## src/rtl/cpu_pkg.sv

```systemverilog
// Shared opcode values, instruction field positions and fetch state encoding
// for the instruction fetch path.
package cpu_pkg;

  localparam logic [5:0] OP_LW    = 6'd0;
  localparam logic [5:0] OP_SW    = 6'd1;
  localparam logic [5:0] OP_J     = 6'd2;
  localparam logic [5:0] OP_BEQ   = 6'd4;
  localparam logic [5:0] OP_RTYPE = 6'd10;

  localparam int OPCODE_HI = 31;
  localparam int OPCODE_LO = 26;
  localparam int JIDX_W    = 26;
  localparam int IMM_HI    = 15;
  localparam int IMM_W     = 16;

  typedef enum logic [1:0] {
    ST_IDLE = 2'd0,
    ST_REQ  = 2'd1,
    ST_HOLD = 2'd2
  } fetch_state_t;

endpackage

```

## src/rtl/next_pc_calc.sv

```systemverilog
// Combinational next-PC selection: sequential, taken branch or jump,
// with jump taking priority over branch.
module next_pc_calc
  import cpu_pkg::*;
#(
  parameter int ADDR_W = 32
) (
  input  logic [ADDR_W-1:0] i_pc,
  input  logic [JIDX_W-1:0] i_target_field,
  input  logic              i_branch,
  input  logic              i_zero,
  input  logic              i_jump,
  output logic [ADDR_W-1:0] o_pc_plus4,
  output logic [ADDR_W-1:0] o_next_pc
);

  logic [ADDR_W-1:0] w_branch_off;
  logic [ADDR_W-1:0] w_branch_target;
  logic [ADDR_W-1:0] w_jump_target;

  assign o_pc_plus4 = i_pc + ADDR_W'(4);

  // Word offset: sign-extended 16-bit immediate scaled by 4.
  assign w_branch_off = {{(ADDR_W-IMM_W-2){i_target_field[IMM_HI]}},
                         i_target_field[IMM_HI:0], 2'b00};
  assign w_branch_target = o_pc_plus4 + w_branch_off;
  assign w_jump_target   = {o_pc_plus4[ADDR_W-1:JIDX_W+2], i_target_field, 2'b00};

  always_comb begin
    o_next_pc = o_pc_plus4;
    if (i_jump) begin
      o_next_pc = w_jump_target;
    end else if (i_branch && i_zero) begin
      o_next_pc = w_branch_target;
    end
  end

endmodule

```

## src/rtl/instr_fetch_unit.sv

```systemverilog
// Instruction fetch FSM: one outstanding memory read, holds the fetched word
// for decode under a valid/ready handshake, then redirects the PC.
module instr_fetch_unit
  import cpu_pkg::*;
#(
  parameter int                ADDR_W   = 32,
  parameter int                INSTR_W  = 32,
  parameter logic [ADDR_W-1:0] RESET_PC = 32'h0000_0000
) (
  input  logic               clk,
  input  logic               rst_n,
  input  logic               en,
  output logic               imem_req,
  output logic [ADDR_W-1:0]  imem_addr,
  input  logic               imem_ack,
  input  logic [INSTR_W-1:0] imem_rdata,
  output logic [INSTR_W-1:0] instr,
  output logic [5:0]         opcode,
  output logic               instr_valid,
  input  logic               instr_ready,
  input  logic               branch,
  input  logic               zero,
  input  logic               jump,
  output logic [ADDR_W-1:0]  pc_out,
  output logic [ADDR_W-1:0]  pc_plus4
);

  // Clearing the low bits here keeps every derived address word-aligned.
  localparam logic [ADDR_W-1:0] RESET_PC_ALIGNED = {RESET_PC[ADDR_W-1:2], 2'b00};

  fetch_state_t       r_state;
  logic [ADDR_W-1:0]  r_pc;
  logic [ADDR_W-1:0]  r_pc_out;
  logic [INSTR_W-1:0] r_instr;
  logic               r_imem_req;
  logic               r_instr_valid;
  logic [ADDR_W-1:0]  w_next_pc;

  next_pc_calc #(
    .ADDR_W(ADDR_W)
  ) u_next_pc_calc (
    .i_pc          (r_pc_out),
    .i_target_field(r_instr[JIDX_W-1:0]),
    .i_branch      (branch),
    .i_zero        (zero),
    .i_jump        (jump),
    .o_pc_plus4    (pc_plus4),
    .o_next_pc     (w_next_pc)
  );

  always_ff @(posedge clk or negedge rst_n) begin
    if (!rst_n) begin
      r_state       <= ST_IDLE;
      r_pc          <= RESET_PC_ALIGNED;
      r_pc_out      <= RESET_PC_ALIGNED;
      r_instr       <= '0;
      r_imem_req    <= 1'b0;
      r_instr_valid <= 1'b0;
    end else begin
      case (r_state)
        ST_IDLE: begin
          if (en) begin
            r_state    <= ST_REQ;
            r_imem_req <= 1'b1;
          end
        end
        ST_REQ: begin
          if (imem_ack) begin
            r_instr       <= imem_rdata;
            r_pc_out      <= r_pc;
            r_imem_req    <= 1'b0;
            r_instr_valid <= 1'b1;
            r_state       <= ST_HOLD;
          end
        end
        ST_HOLD: begin
          // Dropping en here still lets the held word finish its handshake.
          if (instr_ready) begin
            r_pc          <= w_next_pc;
            r_instr_valid <= 1'b0;
            r_imem_req    <= en;
            r_state       <= en ? ST_REQ : ST_IDLE;
          end
        end
        default: begin
          r_state       <= ST_IDLE;
          r_imem_req    <= 1'b0;
          r_instr_valid <= 1'b0;
        end
      endcase
    end
  end

  assign imem_req    = r_imem_req;
  assign imem_addr   = r_pc;
  assign instr       = r_instr;
  assign opcode      = r_instr[OPCODE_HI:OPCODE_LO];
  assign instr_valid = r_instr_valid;
  assign pc_out      = r_pc_out;

endmodule
```

## config.mk

```make
export PLATFORM = asap7
export DESIGN_NAME = instr_fetch_unit
export DESIGN_NICKNAME = d
export VERILOG_FILES = /design/src/rtl/cpu_pkg.sv /design/src/rtl/next_pc_calc.sv /design/src/rtl/instr_fetch_unit.sv
export SDC_FILE = /design/constraint.sdc
export NUM_CORES = 1
export LEC_CHECK = 0
export ABC_AREA = 1
export BUFFER_PORTS_ARGS = -buffer_cell BUFx3_ASAP7_75t_R
export CAP_MARGIN = 15
export CORE_MARGIN = 1.2
export CORE_UTILIZATION = 45
export CORNER = WC
export DETAILED_ROUTE_END_ITERATION = 7
export PLACE_DENSITY_LB_ADDON = 0.25
export SLEW_MARGIN = 10
export SYNTH_ARGS = -nofsm -noshare
export SYNTH_HDL_FRONTEND = slang
export SYNTH_HIERARCHICAL = 1
export SYNTH_MINIMUM_KEEP_SIZE = 0
export SYNTH_SLANG_ARGS = --single-unit
```

## constraint.sdc

```tcl
# times in ps, capacitances in fF
create_clock -name clk -period 1860 [get_ports clk]
set_clock_uncertainty 15 [all_clocks]
set_input_delay 372 -clock clk [delete_from_list [all_inputs] [get_ports clk]]
set_output_delay 372 -clock clk [all_outputs]
set_load 5 [all_outputs]
```

## asap7_excerpts/config.mk

```make
# Excerpt of asap7/config.mk
# The design's config.mk overrides what is set with ?=.
export DONT_USE_CELLS          = *x1p*_ASAP7* *xp*_ASAP7*
export DONT_USE_CELLS          += SDF* ICG*
export IO_PLACER_H             ?= M4
export IO_PLACER_V             ?= M5
export PLACE_DENSITY ?= 0.60
export MIN_ROUTING_LAYER       ?= M2
export MIN_CLK_ROUTING_LAYER   ?= M4
export MAX_ROUTING_LAYER       ?= M7
```

## asap7_excerpts/tech.lef

```lef
# Excerpt of asap7/lef/asap7_tech_1x_201209.lef
LAYER M1
  TYPE ROUTING ;
  DIRECTION VERTICAL ;
  PITCH 0.036 ;
  WIDTH 0.018 ;
END M1
LAYER M2
  TYPE ROUTING ;
  DIRECTION HORIZONTAL ;
  WIDTH 0.018 ;
  PITCH 0.045 0.036 ;
END M2
LAYER M3
  TYPE ROUTING ;
  DIRECTION VERTICAL ;
  PITCH 0.036 ;
  WIDTH 0.018 ;
END M3
LAYER M4
  TYPE ROUTING ;
  DIRECTION HORIZONTAL ;
  PITCH 0.048 ;
  WIDTH 0.024 ;
END M4
LAYER M5
  TYPE ROUTING ;
  DIRECTION VERTICAL ;
  PITCH 0.048 ;
  WIDTH 0.024 ;
END M5
LAYER M6
  TYPE ROUTING ;
  DIRECTION HORIZONTAL ;
  PITCH 0.064 ;
  WIDTH 0.032 ;
END M6
LAYER M7
  TYPE ROUTING ;
  DIRECTION VERTICAL ;
  PITCH 0.064 ;
  WIDTH 0.032 ;
  TYPE ROUTING ;
  DIRECTION VERTICAL ;
END M7
# Excerpt of asap7/lef/asap7sc7p5t_28_R_1x_220121a.lef
SITE asap7sc7p5t
  CLASS CORE ;
  SIZE 0.054 BY 0.270 ;
END asap7sc7p5t
```

## asap7_excerpts/setRC.tcl

```tcl
# Excerpt of asap7/setRC.tcl
# Resistance in kohm and capacitance in fF, per um of wire. Final timing uses extracted values instead.
set_layer_rc -layer M2 -resistance 4.62311E-02 -capacitance 1.84542E-01
set_layer_rc -layer M3 -resistance 3.63251E-02 -capacitance 1.53955E-01
set_layer_rc -layer M4 -resistance 2.03083E-02 -capacitance 1.89434E-01
set_layer_rc -layer M5 -resistance 1.93005E-02 -capacitance 1.71593E-01
set_layer_rc -layer M6 -resistance 1.18619E-02 -capacitance 1.76146E-01
set_layer_rc -layer M7 -resistance 1.25311E-02 -capacitance 1.47030E-01
set_wire_rc -signal -resistance 3.23151E-02 -capacitance 1.73323E-01
set_wire_rc -clock -resistance 5.13971E-02 -capacitance 1.44549E-01
```

## asap7_excerpts/cells.lib

```liberty
/* An excerpt, not the whole library; the values are those that the flow read. Cells: for some kinds
   of gate, the type with the most total area after synthesis of run 1. Some cells of the worst
   setup path after layout of run 1 are included. Delay tables are given for some arcs of that path.
   Further tables are examples, with their first few index points only. Units and nominal
   conditions, the same in each file, are given once. Other cells, attributes and tables are
   omitted. */
/* asap7/lib/NLDM/asap7sc7p5t_AO_RVT_SS_nldm_211120.lib.gz */
library (asap7sc7p5t_AO_RVT_SS_nldm_211120) {
  delay_model : table_lookup;
  capacitive_load_unit (1,ff);
  leakage_power_unit : "1pW";
  time_unit : "1ps";
  voltage_unit : "1V";
  input_threshold_pct_fall : 50;
  input_threshold_pct_rise : 50;
  nom_temperature : 100;
  nom_voltage : 0.63;
  output_threshold_pct_fall : 50;
  output_threshold_pct_rise : 50;
  slew_lower_threshold_pct_fall : 10;
  slew_lower_threshold_pct_rise : 10;
  slew_upper_threshold_pct_fall : 90;
  slew_upper_threshold_pct_rise : 90;
  operating_conditions (PVT_0P63V_100C) {
    process : 1;
    temperature : 100;
    voltage : 0.63;
  }
  cell (AOI21x1_ASAP7_75t_R) {
    area : 0.11664;
    leakage_power () {
      value : 1808.77;
    }
    pin (Y) {
      direction : output;
      function : "(!A1 * !B) + (!A2 * !B)";
    }
    pin (A1) {
      direction : input;
      capacitance : 1.02945;
      rise_capacitance : 1.02081;
      fall_capacitance : 1.02945;
    }
    pin (A2) {
      direction : input;
      capacitance : 0.885352;
      rise_capacitance : 0.885352;
      fall_capacitance : 0.883103;
    }
    pin (B) {
      direction : input;
      capacitance : 1.06635;
      rise_capacitance : 1.06635;
      fall_capacitance : 1.06424;
    }
  }
}
/* asap7/lib/NLDM/asap7sc7p5t_INVBUF_RVT_SS_nldm_220122.lib.gz */
library (asap7sc7p5t_INVBUF_RVT_SS_nldm_211120) {
  cell (INVx1_ASAP7_75t_R) {
    area : 0.04374;
    leakage_power () {
      value : 707.158;
    }
    pin (Y) {
      direction : output;
      function : "!A";
    }
    pin (A) {
      direction : input;
      capacitance : 0.578766;
      rise_capacitance : 0.578766;
      fall_capacitance : 0.578112;
    }
  }
}
/* asap7/lib/NLDM/asap7sc7p5t_OA_RVT_SS_nldm_211120.lib.gz */
library (asap7sc7p5t_OA_RVT_SS_nldm_211120) {
  cell (OAI21x1_ASAP7_75t_R) {
    area : 0.11664;
    leakage_power () {
      value : 1909.21;
    }
    pin (Y) {
      direction : output;
      function : "(!A1 * !A2) + (!B)";
    }
    pin (A1) {
      direction : input;
      capacitance : 1.02824;
      rise_capacitance : 1.02824;
      fall_capacitance : 1.01848;
    }
    pin (A2) {
      direction : input;
      capacitance : 0.874367;
      rise_capacitance : 0.874367;
      fall_capacitance : 0.872499;
    }
    pin (B) {
      direction : input;
      capacitance : 1.16756;
      rise_capacitance : 1.16664;
      fall_capacitance : 1.16756;
    }
  }
}
/* asap7/lib/NLDM/asap7sc7p5t_SEQ_RVT_SS_nldm_220123.lib */
library (asap7sc7p5t_SEQ_RVT_SS_nldm_220123) {
  power_lut_template (passive_power_template_7x1) {
    variable_1 : input_transition_time;
  }
  cell (DFFASRHQNx1_ASAP7_75t_R) {
    area : 0.37908;
    leakage_power () {
      value : 4004.39;
    }
    pin (QN) {
      direction : output;
      function : "IQN";
    }
    pin (CLK) {
      direction : input;
      capacitance : 0.433982;
      rise_capacitance : 0.433982;
      fall_capacitance : 0.433396;
      internal_power () {
        when : "(!D * !RESETN * !SETN * !QN)";
        rise_power (passive_power_template_7x1) {
          index_1 ("5, 10, 20");
          values ( \
            "0.212268, 0.210696, 0.208206" \
          );
        }
      }
    }
    pin (D) {
      direction : input;
      capacitance : 0.527811;
      rise_capacitance : 0.527811;
      fall_capacitance : 0.521693;
    }
    pin (RESETN) {
      direction : input;
      capacitance : 0.704025;
      rise_capacitance : 0.704025;
      fall_capacitance : 0.701066;
    }
    pin (SETN) {
      direction : input;
      capacitance : 1.02641;
      rise_capacitance : 1.02641;
      fall_capacitance : 1.0259;
    }
    ff (IQN,IQNN) {
      clear : "!SETN";
      clocked_on : "CLK";
      next_state : "!D";
      preset : "!RESETN";
    }
  }
}
/* asap7/lib/NLDM/asap7sc7p5t_SIMPLE_RVT_SS_nldm_211120.lib.gz */
library (asap7sc7p5t_SIMPLE_RVT_SS_nldm_211120) {
  lu_table_template (delay_template_7x7_x1) {
    variable_1 : input_net_transition;
    variable_2 : total_output_net_capacitance;
  }
  cell (NAND2x1_ASAP7_75t_R) {
    area : 0.08748;
    leakage_power () {
      value : 1019.9;
    }
    pin (Y) {
      direction : output;
      function : "(!A) + (!B)";
    }
    pin (A) {
      direction : input;
      capacitance : 0.924899;
      rise_capacitance : 0.924899;
      fall_capacitance : 0.89242;
    }
    pin (B) {
      direction : input;
      capacitance : 0.924444;
      rise_capacitance : 0.924352;
      fall_capacitance : 0.924444;
    }
  }
  cell (NAND2x2_ASAP7_75t_R) {
    area : 0.1458;
    pin (Y) {
      direction : output;
      function : "(!A) + (!B)";
      timing () {
        related_pin : "A";
        timing_sense : negative_unate;
        timing_type : combinational;
        cell_rise (delay_template_7x7_x1) {
          index_1 ("5, 10, 20, 40, 80, 160, 320");
          index_2 ("1.44, 2.88, 5.76, 11.52, 23.04, 46.08, 92.16");
          values ( \
            "14.9788, 19.7408, 29.1277, 47.7103, 84.7072, 158.603, 306.278", \
            "16.5753, 21.4107, 30.8339, 49.3791, 86.3602, 160.253, 307.951", \
            "20.1572, 24.9434, 34.3372, 53.0471, 89.985, 163.855, 311.448", \
            "26.9107, 32.4294, 42.0363, 60.6491, 97.5008, 171.612, 319.225", \
            "36.1558, 43.7543, 56.1302, 75.4847, 112.696, 186.399, 333.479", \
            "49.1824, 59.5327, 76.3554, 102.763, 143.117, 216.346, 364.073", \
            "67.3829, 81.1114, 104.489, 140.432, 195.75, 278.498, 424.51" \
          );
        }
      }
    }
    pin (A) {
      direction : input;
      capacitance : 1.79122;
      rise_capacitance : 1.79122;
      fall_capacitance : 1.73033;
    }
    pin (B) {
      direction : input;
      capacitance : 1.91095;
      rise_capacitance : 1.91095;
      fall_capacitance : 1.90864;
    }
  }
  cell (NOR2x2_ASAP7_75t_R) {
    area : 0.1458;
    pin (Y) {
      direction : output;
      function : "(!A * !B)";
      timing () {
        related_pin : "A";
        timing_sense : negative_unate;
        timing_type : combinational;
        cell_fall (delay_template_7x7_x1) {
          index_1 ("5, 10, 20, 40, 80, 160, 320");
          index_2 ("1.44, 2.88, 5.76, 11.52, 23.04, 46.08, 92.16");
          values ( \
            "11.87, 15.5269, 22.6704, 36.7496, 64.7385, 120.591, 232.216", \
            "13.6307, 17.3218, 24.4752, 38.583, 66.4719, 122.514, 233.964", \
            "17.3394, 21.0261, 28.1682, 42.2903, 70.3239, 126.044, 237.526", \
            "23.4837, 28.217, 35.8655, 49.7861, 77.8658, 133.561, 245", \
            "32.3433, 38.6908, 49.063, 65.4783, 93.3332, 148.762, 260.024", \
            "44.9581, 53.5705, 68.2918, 90.2638, 124.331, 180.395, 291.219", \
            "63.4885, 75.2719, 95.1089, 125.308, 172.747, 242.665, 354.188" \
          );
        }
      }
    }
    pin (A) {
      direction : input;
      capacitance : 1.81013;
      rise_capacitance : 1.75854;
      fall_capacitance : 1.81013;
    }
    pin (B) {
      direction : input;
      capacitance : 1.92722;
      rise_capacitance : 1.92722;
      fall_capacitance : 1.9247;
    }
  }
}
```

---- Yosys cells after proc, flatten, opt, wreduce, memory -nomap -nowiden ----
Index checks and enable logic that the tools add are counted.
cells by class
  multiplexer cells ....................... 14
  equality and inequality tests ........... 5
  bitwise gates (word level) .............. 1
  add/subtract/negate cells ............... 2
  reductions and logical operators ........ 6
operators by type and width
  operator                                                               count
  32-bit 2-to-1 mux                                                      2
  32-bit by 3-bit adder with 32-bit output, second input constant        1
  32-bit adder                                                           1
  1-bit 2-to-1 mux                                                       6
  2-bit 2-to-1 mux                                                       3
  2-bit != test, second input constant                                   3
  1-bit one-hot mux with 3 select lines                                  2
  2-bit one-hot mux with 3 select lines                                  1
  3-bit AND reduction                                                    2
  2-bit AND reduction                                                    2
  2-bit by 1-bit equality test with 1-bit output, second input constant  1
  2-bit equality test, second input constant                             1
  2-bit logical NOT                                                      1
  1-bit logical AND                                                      1
  1-bit inverter                                                         1
word-level totals
  output and inout port bits .............. 136
  logic and storage cells ................. 34
  input port bits ......................... 40
  flip-flop bits (word level) ............. 100

---- Logic depth before layout (Yosys ltp) ----
Gate-level depths: netlist of run 1.
  depth in word-level cells ............... 4
  depth in mapped cells ................... 21
  gate-level depth less buffers ........... 21

---- Modules after synthesis ----
Netlist of run 1, hierarchy kept.
by module, submodules not included
  module            cells each  area each (um^2)  sequential area each (um^2)  instances
  instr_fetch_unit  532         78.193            37.529                       1
  next_pc_calc      620         60.799            0.000                        1

---- Worst setup path after synthesis of run 1 ----
No wires, ideal clock.
  path kind ............................... reg-to-output
  start point ............................. reg r_pc_out[2] (netlist: pc_out[2])
  end point ............................... out pc_plus4[31]
  path slack .............................. 952.1 ps
  required time ........................... 1473.0 ps
  data arrival time ....................... 520.9 ps
  cell stages (with the launch flop) ...... 10
  path buffers ............................ 0
  cell sequence ........................... DFFASRHQNx1 > INVx1 > NAND2x2 > NOR2x2 > NAND2x2 > NOR2x2 > NAND3x2 > NOR3x1 > NAND2x1 > XNOR2x2
between the ends
  longest elaborated chain between the ends .. 1
ends and longest elaborated chain
  what                                      line                    text
  from (decl)                               instr_fetch_unit.sv:33  logic [ADDR_W-1:0] r_pc_out;
  from (signal assigned)                    instr_fetch_unit.sv:70  r_pc_out <= r_pc;
  32-bit by 3-bit adder with 32-bit output  next_pc_calc.sv:21      assign o_pc_plus4 = i_pc + ADDR_W'(4);
  to (decl)                                 instr_fetch_unit.sv:25  output logic [ADDR_W-1:0] pc_plus4
No other way between the ends.

---- Worst setup path in the final report of run 1 ----
Same ends and word-level chain as after synthesis.

---- Use of the excerpt's cells after synthesis of run 1 ----
instances and area
  cell              count  area of all instances (um^2)
  DFFASRHQNx1       99     37.529
  NAND2x1           272    23.795
  NAND2x2           92     13.414
  INVx1             210    9.185
  AOI21x1           53     6.182
  OAI21x1           53     6.182
  NOR2x2            10     1.458
  other types (36)  363    41.247
  all cells         1152   138.991

---- Cell delays on the worst setup path of the routed design of run 1 ----
Extracted parasitics: loads include the wires, and delays are computed at the effective capacitance, not at the whole load.
start of the path
  path kind ............................... reg-to-output
  clock arrival at the launching flip-flop .. 102.2 ps
arcs
  cell         arc        edge in and out  input wire delay (ps)  slew at the input (ps)  fanout  output load (fF)  arc delay (ps)
  DFFASRHQNx1  CLK -> QN  rise -> rise     0.0                    46.7                    1       0.64              88.8
  INVx1        A -> Y     rise -> fall     0.0                    28.0                    5       4.93              37.1
  NAND2x2      A -> Y     fall -> rise     0.2                    56.0                    4       4.77              43.8
  NOR2x2       A -> Y     rise -> fall     0.6                    52.9                    8       9.46              48.9
  NAND2x2      B -> Y     fall -> rise     1.5                    63.4                    6       7.68              53.3
  NOR2x2       A -> Y     rise -> fall     1.4                    71.4                    6       8.96              54.1
  NAND3x2      A -> Y     fall -> rise     2.4                    66.0                    3       3.63              41.7
  NOR3x1       A -> Y     rise -> fall     0.4                    61.4                    3       2.97              43.1
  NAND2x1      B -> Y     fall -> rise     0.2                    52.9                    3       3.46              47.2
  XNOR2x2      B -> Y     rise -> fall     0.5                    66.5                    3       2.72              71.4
  BUFx3        A -> Y     fall -> fall     0.1                    25.5                    1       5.60              40.1
end of the path
  data arrival time ....................... 680.4 ps
  required time ........................... 1473.0 ps
  path slack .............................. 792.6 ps

==> results by group, run 1 <==
Run status
  – Status: finished clean

Global route
  – Grt ovf: 0
  – Most Crowded Layer GR: M2
  – GR Layer Usage M4: under 10%
  – M3 GRT Util: between 15 and 20%
  – Total GRT Usage: 9.79%
  – First-pass GRT wire length: between 5 and 6 mm
  – Largest net degree at the start of global routing: 60
  – Vias in the first global route: approximately 9300
  – M2 Use GR: 23.0%

Yosys
  – Syn Area/Cell: 0.121 sq um
  – Post-synthesis adder-cell area fraction: less than 1%
  – Synthesized flop and latch total: 99
  – Yosys warnings: 33
  – Mapped Cells: 1152
  – Synth top area cells: DFFASRHQNx1 (27%), NAND2x1 (17%), NAND2x2 (9.7%)
  – Share of the yosys chip area belonging to registers: approximately 27%
  – Xor/xnor share of the synthesized area: 3.14%
  – Distinct cell type count after synthesis: 43
  – Yosys top cell by area: DFFASRHQNx1
  – Yosys top cell area share: 27.0%
  – Compound-Gate Fraction of Synth Area: between 15 and 20%
  – Post-Syn Area: 139 sq um
  – Post-synthesis simple-gate area fraction: 40.9%
  – Main combinational cell family by area after synthesis: simple AND/OR/NAND/NOR gates

Worst hold path
  – Worst min path class: reg2reg

Die
  – Die X: roughly 20 um
  – Initial core utilization: 46.0%
  – Die Y: 20.0 um
  – Die area: 399 sq um
  – Core outline area: 302 sq um
  – Io pins: 176
  – Row count: 64

Finish
  – Register area: 37.5 sq um
  – Layout cell share with drive strength beyond 1: 29.1%
  – Final Cell Area: 159 sq um
  – Final std cells w/o fill: roughly 1500
  – Area of the multi-input gates: 85.9 sq um
  – # diodes: 0
  – Most frequent cells in the layout: NAND2x1 (272), INVx1 (208), BUFx3 (176), DFFASRHQNx1 (99), TIEHIx1 (99)
  – Nets: approximately 1400
  – Filler cells: 1730
  – Final core utilization: 52.6%
  – Leading cell type in the layout, fill and taps excluded: NAND2x1
  – Area delta synth->final: 14.3%

Critical path
  – Kind of start point of the critical path: register
  – CP Max Fanout: 8
  – Data required time of the worst path: 1473 ps
  – Crit end category: output port
  – WP data arrival: 680 ps
  – CP Class: reg2out

STA
  – Period utilization: 57.4%
  – Final setup fails: 0
  – RSZ-0062 raised after global routing: no
  – Max Slew Vio Count: 0
  – Setup_tns: 0 ps
  – Hold Fails Final Rpt: 0
  – Min cycle time layout: 1067 ps
  – Max frequency: 937 MHz
  – Max-slew headroom: 22.5%
  – Worst Tran Pin Value: 248 ps

Flow run
  – Max-cap violations: 0

CTS
  – Worst-path clk slew: around 47 ps
  – Post-CTS Resized: 0
  – Cts-stage hold buffer count: 0
  – Post-CTS Setup Bufs: 0
  – Root Buffer: BUFx4
  – Clock sinks: 99
  – TritonCTS Buffers: 9
  – Later-pin clock latency in the skew report: 102 ps
  – CTS tree: done
  – CTS H-tree lvls: 3
  – Clk buf depth: 2

Drt
  – Vias: 10100
  – Total Wirelength: roughly 3.2 mm
  – Post-detailed-route via-to-cell ratio: 6.57
  – Iteration-0 DRC count of the detailed router: 177
  – Wire length per cell: roughly 2.1 um
  – Remaining antenna violation count after routing: 0
  – Residual DRC: 0
  – Pre-Repair DR Iteration Count: 5

Power and ir drop
  – VDD IR max: 0.715 mV
  – Leak: 1.46 uW
  – Pwr dens: 3360 nW/um^2

Placement
  – Post-DP HPWL: 2.55 mm
  – Placed cell area: 157 sq um
  – RD Place Congestion: 0.590
  – Port Buffers: 175
  – Post-Place Cells: about 1500
==> critical path, cell delays in order, from the launching register on <==
cell	delay, ps
DFFASRHQNx1	89
INVx1	37
NAND2x2	44
NOR2x2	49
NAND2x2	53
NOR2x2	54
NAND3x2	42
NOR3x1	43
NAND2x1	47
XNOR2x2	71
BUFx3	40
==> area by class of cell <==
type	instances	share of cell area [%]
Multi-Input combinational cell	790	54.1
Sequential cell	99	23.6
Timing Repair Buffer	184	10.1
Inverter	216	6.07
Tie cell	99	2.73
Tap cell	128	2.35
Clock buffer	10	0.624
Clock inverter	5	0.422
==> cells by family after synthesis <==
logic type | after synthesis
adders and majority gates | 3
and+or+nand+nor | 542
xor gates and xnor gates | 27
DFF | 99
other | 1
AOI/OAI and AO/OA | 218
buffers and inverters | 262
==> where the power goes <==
part	switching [uW]	internal [uW]	leakage, uW	total (uW)
combinational	267	148	1.21	416
clock	17.7	8.47	0.0233	26.1
sequential	9.29	81.8	0.227	91.3
total	294	238	1.46	534
==> Yosys cell counts (all sizes together) <==
cell and count:
AND4 2, AO221 4, AO21 58, OR3 3, OR2 4, OA21 27
OAI21 53, AOI211 2, AO31 1, NOR2 78, AO22 4, XNOR2 6
FA 2, MAJ 1, TIEHI 1, NOR3 11, DFFASRHQN 99, NAND2 364
AND3 12, AOI22 7, AO32 3, BUF 46, INV 216, OA22 4
AOI21 53, OAI22 2, XOR2 21, NAND3 33, AND2 35
==> final timing paths <==
kind,startpoint,end,slack [ps],cells past startpoint
setup / recovery,pc_out[2],pc_plus4[31],793,10
hold / removal,instr_valid,instr_valid,81,3
setup reg to reg,pc_out[2],imem_addr[24],1022,19
hold reg to reg,instr_valid,instr_valid,81,3
max in group asynchronous,rst_n,imem_addr[7],1352,2
min in group asynchronous,rst_n,pc_out[28],269,1
==> sequential cells by signal, indices dropped and copies added (netlist names) <==
| register | count |
|---|---|
| instr_valid | 1 |
| pc_out | 32 |
| r_state | 2 |
| imem_addr | 32 |
| instr | 32 |
==> per-layer routing <==
metal	share of wire (%)	wire length (um)
M6	0	0
M3	48	1550
M4	8.5	276
M5	2.8	91
M7	0	0
M2	41	1320
==> metrics by stage <==
step,hold slack [ps],total power [uW],setup slack (ps)
floorplan,82.5,435,952
global placement,80.3,508,841
detailed placement,82.9,510,832
CTS,82.3,536,787
global route,86.4,557,753
finish,81.5,534,793
Power figures use the tool's default switching activity.
==> run 2: changes to the inputs <==
==> constraint.sdc (replaced) <==
# times in ps, capacitances in fF
create_clock -name clk -period 850 [get_ports clk]
set_clock_uncertainty 15 [all_clocks]
set_input_delay 170 -clock clk [delete_from_list [all_inputs] [get_ports clk]]
set_output_delay 170 -clock clk [all_outputs]
set_load 5 [all_outputs]
==> results by group, run 2 (same netlist as run 1, synthesis figures left out) <==
Drt
  – M3 WL: 1.62 mm
  – M2 WL: 1.31 mm
  – Pre-Repair DR Iteration Count: 4
  – DR top layer: M5
  – Iteration-0 DRC count of the detailed router: roughly 140
  – Post-detailed-route via-to-cell ratio: 6.76
  – Wire length per cell: 2.19 um
  – Total Wirelength: 3.38 mm
  – Routed M4 length: 340 um
  – Vias: 10400
  – Remaining antenna violation count after routing: 0
  – Residual DRC: 0

CTS
  – Root Buffer: BUFx4
  – CTS H-tree lvls: 3
  – Clock sinks: between 90 and 100
  – TritonCTS Buffers: 9
  – Worst-path clk slew: 53 ps
  – CTS tree: done
  – Later-pin clock latency in the skew report: 106 ps
  – Clk buf depth: 2

Finish
  – Area delta synth->final: 15.9%
  – Most frequent cells in the layout: NAND2x1 (271), INVx1 (207), BUFx3 (175), DFFASRHQNx1 (99), TIEHIx1 (99)
  – # diodes: 0
  – Layout cell share with drive strength beyond 1: 30.1%
  – Final core utilization: 53.3%
  – Leading cell type in the layout, fill and taps excluded: NAND2x1
  – Final Cell Area: around 160 sq um
  – Nets: 1453
  – Filler cells: 1711

Die
  – Io pins: 176
  – Die area: about 400 sq um
  – Core outline area: between 300 and 400 sq um
  – Initial core utilization: between 40 and 50%
  – Die Y: approximately 20 um
  – Die X: 20.0 um
  – Row count: 64

STA
  – Worst Tran Pin Value: 232 ps
  – Min cycle time layout: 813 ps
  – Max frequency: 1230 MHz
  – Fin worst setup slack: 36.5 ps
  – Max-slew headroom: 27.4%
  – Period utilization: ~96%
  – Hold Fails Final Rpt: 0
  – Final setup fails: 0
  – Max Slew Vio Count: 0

Global route
  – First-pass GRT wire length: 5.25 mm
  – Total GRT Usage: 10.2%
  – Grt ovf: 0
  – Vias in the first global route: 9634
  – Largest net degree at the start of global routing: 60

Critical path
  – CP Cell Sequence: INVx1 -> NAND2x1 -> NOR2x1 -> NAND2x2 -> NOR2x2 -> XNOR2x2 -> XOR2x2 -> NAND2x1 -> INVx1 -> AND2x2 -> INVx1 -> AOI211x1 -> NOR2x1 -> OAI21x1 -> OAI21x1 -> OAI21x1 -> NAND2x1 -> NAND2x1
  – Slowest-stage cell, CP: DFFASRHQNx1
  – WP data arrival: 875 ps
  – Most frequent CP cell: NAND2x1
  – Crit end category: register
  – Data required time of the worst path: 912 ps
  – Buf/Inv on CP: 3
  – CP Max Fanout: 6
  – Top Family by Delay on Critical Path: simple AND/OR/NAND/NOR gates
  – Worst stage delay on the critical path: 95 ps
  – CP Class: reg2reg
  – Kind of start point of the critical path: register

Power and ir drop
  – Sw Share: 55.2%
  – Clk pwr share: 5.8%
  – Pwr dens: between 7000 and 8000 nW/um^2
  – Register share of total power: ~17%
  – VDD IR max: 1.64 mV
  – Leak: 1.50 uW
  – Switch Pwr: 656 uW
  – Gate power share: 77.4%
  – Int Pwr: 531 uW

Placement
  – Place WS: 33.1 ps
  – Post-DP HPWL: 2.63 mm
  – RD Place Congestion: 0.597
  – Placed cell area: about 160 sq um
  – Port Buffers: 175

Worst hold path
  – Worst min path class: in2async

Flow run
  – Max-cap violations: 0

Run status
  – Status: finished clean
[run 2: cell count changes in the layout (fill, tap and decap cells not counted), sizes merged]
cell     before  now
BUF         194  207
INV         220  219
CKINVDC       1    2
[run 2: layout make-up]
type / count / area (sq um) / area share, %
clock inverter: 5 / 1.05 / 0.652
tap: 128 / 3.73 / 2.32
multi-input combinational: 790 / 86.3 / 53.6
sequential: 99 / 37.5 / 23.3
clock buffer: 11 / 1.30 / 0.806
inverter: 216 / 9.65 / 5.99
timing repair buffer: 196 / 17.1 / 10.6
tie: 99 / 4.33 / 2.69
[run 2: worst register-to-register path, stage delays in order (launching register included)]
cell	delay [ps]
DFFASRHQNx1	95
INVx1	43
NAND2x1	42
NOR2x1	40
NAND2x2	39
NOR2x2	48
XNOR2x2	73
XOR2x2	68
NAND2x1	26
INVx1	24
AND2x2	41
INVx1	17
AOI211x1	45
NOR2x1	46
OAI21x1	31
OAI21x1	20
OAI21x1	29
NAND2x1	19
NAND2x1	22
[run 2: worst paths after layout]
check / from / slack (ps) / depth (start not counted) / endpoint
setup / recovery: pc_out[6] / 37 / 18 / imem_addr[24]
hold / removal: rst_n / 54 / 1 / pc_out[27]
setup reg to reg: pc_out[6] / 37 / 18 / imem_addr[24]
hold reg to reg: instr_valid / 83 / 3 / instr_valid
max in group asynchronous: rst_n / 574 / 2 / instr[8]
min in group clk: imem_rdata[2] / 67 / 3 / instr[2]
[run 2: timing repair]
item,CTS,global route
gates resized for setup,0,5
gates cloned,0,0
setup buffers,2,3
endpoints found under the hold margin,0,0
pin swaps,2,4
endpoints found under the setup margin,1,3
hold buffers,0,0
[run 2: layer usage]
layer / up-vias / GRT usage (%)
M7: - / 0
M6: 0 / 0
M5: 0 / 2.53
M4: 125 / 3.53
M3: 632 / 20.2
M2: 5766 / 23.6
M1: 3922 / -
[run 2: through the flow]
| stage | hold slack (ps) | TNS [ps] | std cells | power [uW] |
|---|---|---|---|---|
| after global routing | 50.9 | -0.0507 | 1544 | 1240 |
| final | 53.7 | 0 | 1544 | 1190 |
| after floorplan | 82.5 | 0 | 1250 | 950 |
| after global placement | 79.8 | 0 | 1523 | 1120 |
| after CTS | 56.1 | 0 | 1541 | 1190 |
| after detailed placement | 85.6 | 0 | 1523 | 1120 |
[run 2: power groups by stage]
| stage | Combinational, uW | Sequential [uW] | Clock, uW |
|---|---|---|---|
| 2_1_floorplan | 749 | 201 | 0 |
| 3_3_place_gp | 914 | 203 | 0 |
| 3_5_place_dp | 917 | 204 | 0 |
| 4_1_cts | 921 | 200 | 69.8 |
| 5_1_grt | 962 | 202 | 73.0 |
| 6_report | 920 | 200 | 68.9 |
==> run 3: changes to the inputs <==
==> constraint.sdc (replaced) <==
# times in ps, capacitances in fF
create_clock -name clk -period 850 [get_ports clk]
set_clock_uncertainty 15 [all_clocks]
set_input_delay 0 -clock clk [delete_from_list [all_inputs] [get_ports clk]]
set_output_delay 0 -clock clk [all_outputs]
set_load 5 [all_outputs]
==> results by group, run 3 (same netlist as run 1, synthesis figures left out) <==
Critical path
  – Worst stage delay on the critical path: ~90 ps
  – Slowest-stage cell, CP: DFFASRHQNx1
  – Data required time of the worst path: just over 900 ps
  – Kind of start point of the critical path: register
  – CP Class: reg2reg
  – WP data arrival: between 800 and 900 ps
  – CP Max Fanout: 8
  – CP Cell Sequence: INVx1 -> NAND2x2 -> NOR2x2 -> NAND2x2 -> NOR2x2 -> BUFx6f -> NAND2x1 -> NOR2x1 -> AOI21x1 -> OAI21x1 -> NAND2x1 -> NAND2x1 -> NOR2x1 -> AND2x2 -> OAI21x1 -> NAND3x1 -> NAND2x1 -> AOI21x1 -> NAND2x1 -> NAND2x1
  – Top Family by Delay on Critical Path: simple AND/OR/NAND/NOR gates
  – Crit end category: register
  – Most frequent CP cell: NAND2x1
  – Buf/Inv on CP: 2

Global route
  – Vias in the first global route: around 11000
  – Largest net degree at the start of global routing: 56
  – Total GRT Usage: 10.8%
  – Grt ovf: 0
  – First-pass GRT wire length: 5.53 mm

STA
  – Max frequency: 1230 MHz
  – Min cycle time layout: 815 ps
  – Period utilization: approximately 96%
  – Worst Tran Pin Value: between 200 and 250 ps
  – Max Slew Vio Count: 0
  – Setup_tns: 0 ps
  – RSZ-0062 raised after global routing: no
  – Max-slew headroom: ~32%
  – Worst hold slack: 5.12 ps
  – Final setup fails: 0
  – Hold Fails Final Rpt: 0

Power and ir drop
  – Pwr dens: between 7000 and 8000 nW/um^2
  – Leak: 1.67 uW
  – VDD IR max: 1.92 mV

Drt
  – Wire length per cell: 2.06 um
  – Total Wirelength: 3.53 mm
  – M2 WL: around 1.3 mm
  – Iteration-0 DRC count of the detailed router: between 200 and 250
  – Post-detailed-route via-to-cell ratio: between 6 and 7
  – Routed M4 length: 350 um
  – M3 WL: roughly 1.8 mm
  – Residual DRC: 0
  – Pre-Repair DR Iteration Count: 4
  – Remaining antenna violation count after routing: 0
  – Vias: between 10000 and 15000

Flow run
  – Max-cap violations: 0

Finish
  – Most frequent cells in the layout: NAND2x1 (272), INVx1 (208), BUFx2 (184), BUFx3 (176)
  – Leading cell type in the layout, fill and taps excluded: NAND2x1
  – Layout cell share with drive strength beyond 1: 37.3%
  – # diodes: 0
  – Nets: 1622
  – Area delta synth->final: 24.0%

Die
  – Die Y: between 15 and 20 um
  – Row count: 64
  – Io pins: 176
  – Die X: 20.0 um
  – Die area: 399 sq um
  – Initial core utilization: 46.0%
  – Core outline area: between 300 and 400 sq um

CTS
  – CTS H-tree lvls: 3
  – Worst-path clk slew: 52 ps
  – Clk buf depth: 2
  – Clock sinks: 99
  – CTS tree: done
  – TritonCTS Buffers: 9
  – Later-pin clock latency in the skew report: 105 ps
  – Root Buffer: BUFx4

Placement
  – RD Place Congestion: 0.591
  – Port Buffers: roughly 180
  – Post-DP HPWL: 2.62 mm

Run status
  – Status: finished clean

Worst hold path
  – Worst min path class: in2reg
run 3: cell types whose count changed in the layout (fill, tap and decap cells not counted), moves of 2 or more:
cell / previous run / this run
BUFx2: 16 / 184
NOR3x2: 2 / 0
NOR3x1: 9 / 11
CKINVDCx6p67: 2 / 0
run 3: worst register-to-register path: stages (launching register included):
cell and delay (ps):
DFFASRHQNx1 90, INVx1 37, NAND2x2 44, NOR2x2 50, NAND2x2 56, NOR2x2 39
BUFx6f 39, NAND2x1 23, NOR2x1 38, AOI21x1 34, OAI21x1 21, NAND2x1 49
NAND2x1 34, NOR2x1 40, AND2x2 43, OAI21x1 21, NAND3x1 24, NAND2x1 22
AOI21x1 22, NAND2x1 21, NAND2x1 22
run 3: final cells by class:
class | count | area [sq um]
repair buffers | 365 | 29.5
multi-input cells | 790 | 86.0
clock buffers | 10 | 1.12
inverters | 216 | 9.64
well taps | 128 | 3.73
fillers | 1672 | 130
flip-flops and latches | 99 | 37.5
clock inverters | 6 | 0.583
tie cells | 99 | 4.33
run 3: repair_timing:
action	in CTS	in global routing
endpoints found under the hold margin	118	5
hold buffers	171	2
setup buffers	0	1
endpoints found under the setup margin	0	4
run 3: metal layers:
layer / up-vias / track usage, % / share of wire [%]
M7: - / 0 / 0
M6: 0 / 0 / 0
M5: 0 / 2.46 / 2.9
M4: 120 / 2.80 / 9.9
M3: 662 / 22.3 / 50
M2: 6100 / 24.5 / 37
M1: 4261 / - / -
run 3: path summary, 6_finish.rpt:
kind | start | end | slack [ps] | cells past startpoint
worst max-delay path | pc_out[2] | imem_addr[30] | 35 | 20
worst min-delay path | instr_ready | imem_addr[1] | 5 | 5
worst max register to register | pc_out[2] | imem_addr[30] | 35 | 20
worst min register to register | imem_addr[18] | imem_addr[18] | 85 | 2
max in group asynchronous | rst_n | imem_addr[11] | 702 | 7
min in group asynchronous | rst_n | instr[20] | 16 | 7
run 3: where the power goes:
part | leakage [uW] | internal, uW | switching, uW
Combinational | 1.41 | 350 | 599
Clock | 0.0290 | 22.4 | 41.1
Sequential | 0.227 | 179 | 20.6
run 3: per-stage QoR:
step / instances / power [uW] / cell area [sq um] / utilization, % / setup WS [ps]
4_1_cts: 1710 / 1210 / 172 / 56.9 / 31.8
6_report: 1713 / 1210 / 172 / 57.0 / 35.3
5_1_grt: 1713 / 1260 / 172 / 57.0 / 3.36
3_5_place_dp: 1523 / 1120 / 158 / 52.2 / 37.7
2_1_floorplan: 1250 / 950 / 143 / - / 37.9
3_3_place_gp: 1523 / 1110 / 158 / 52.2 / 39.7
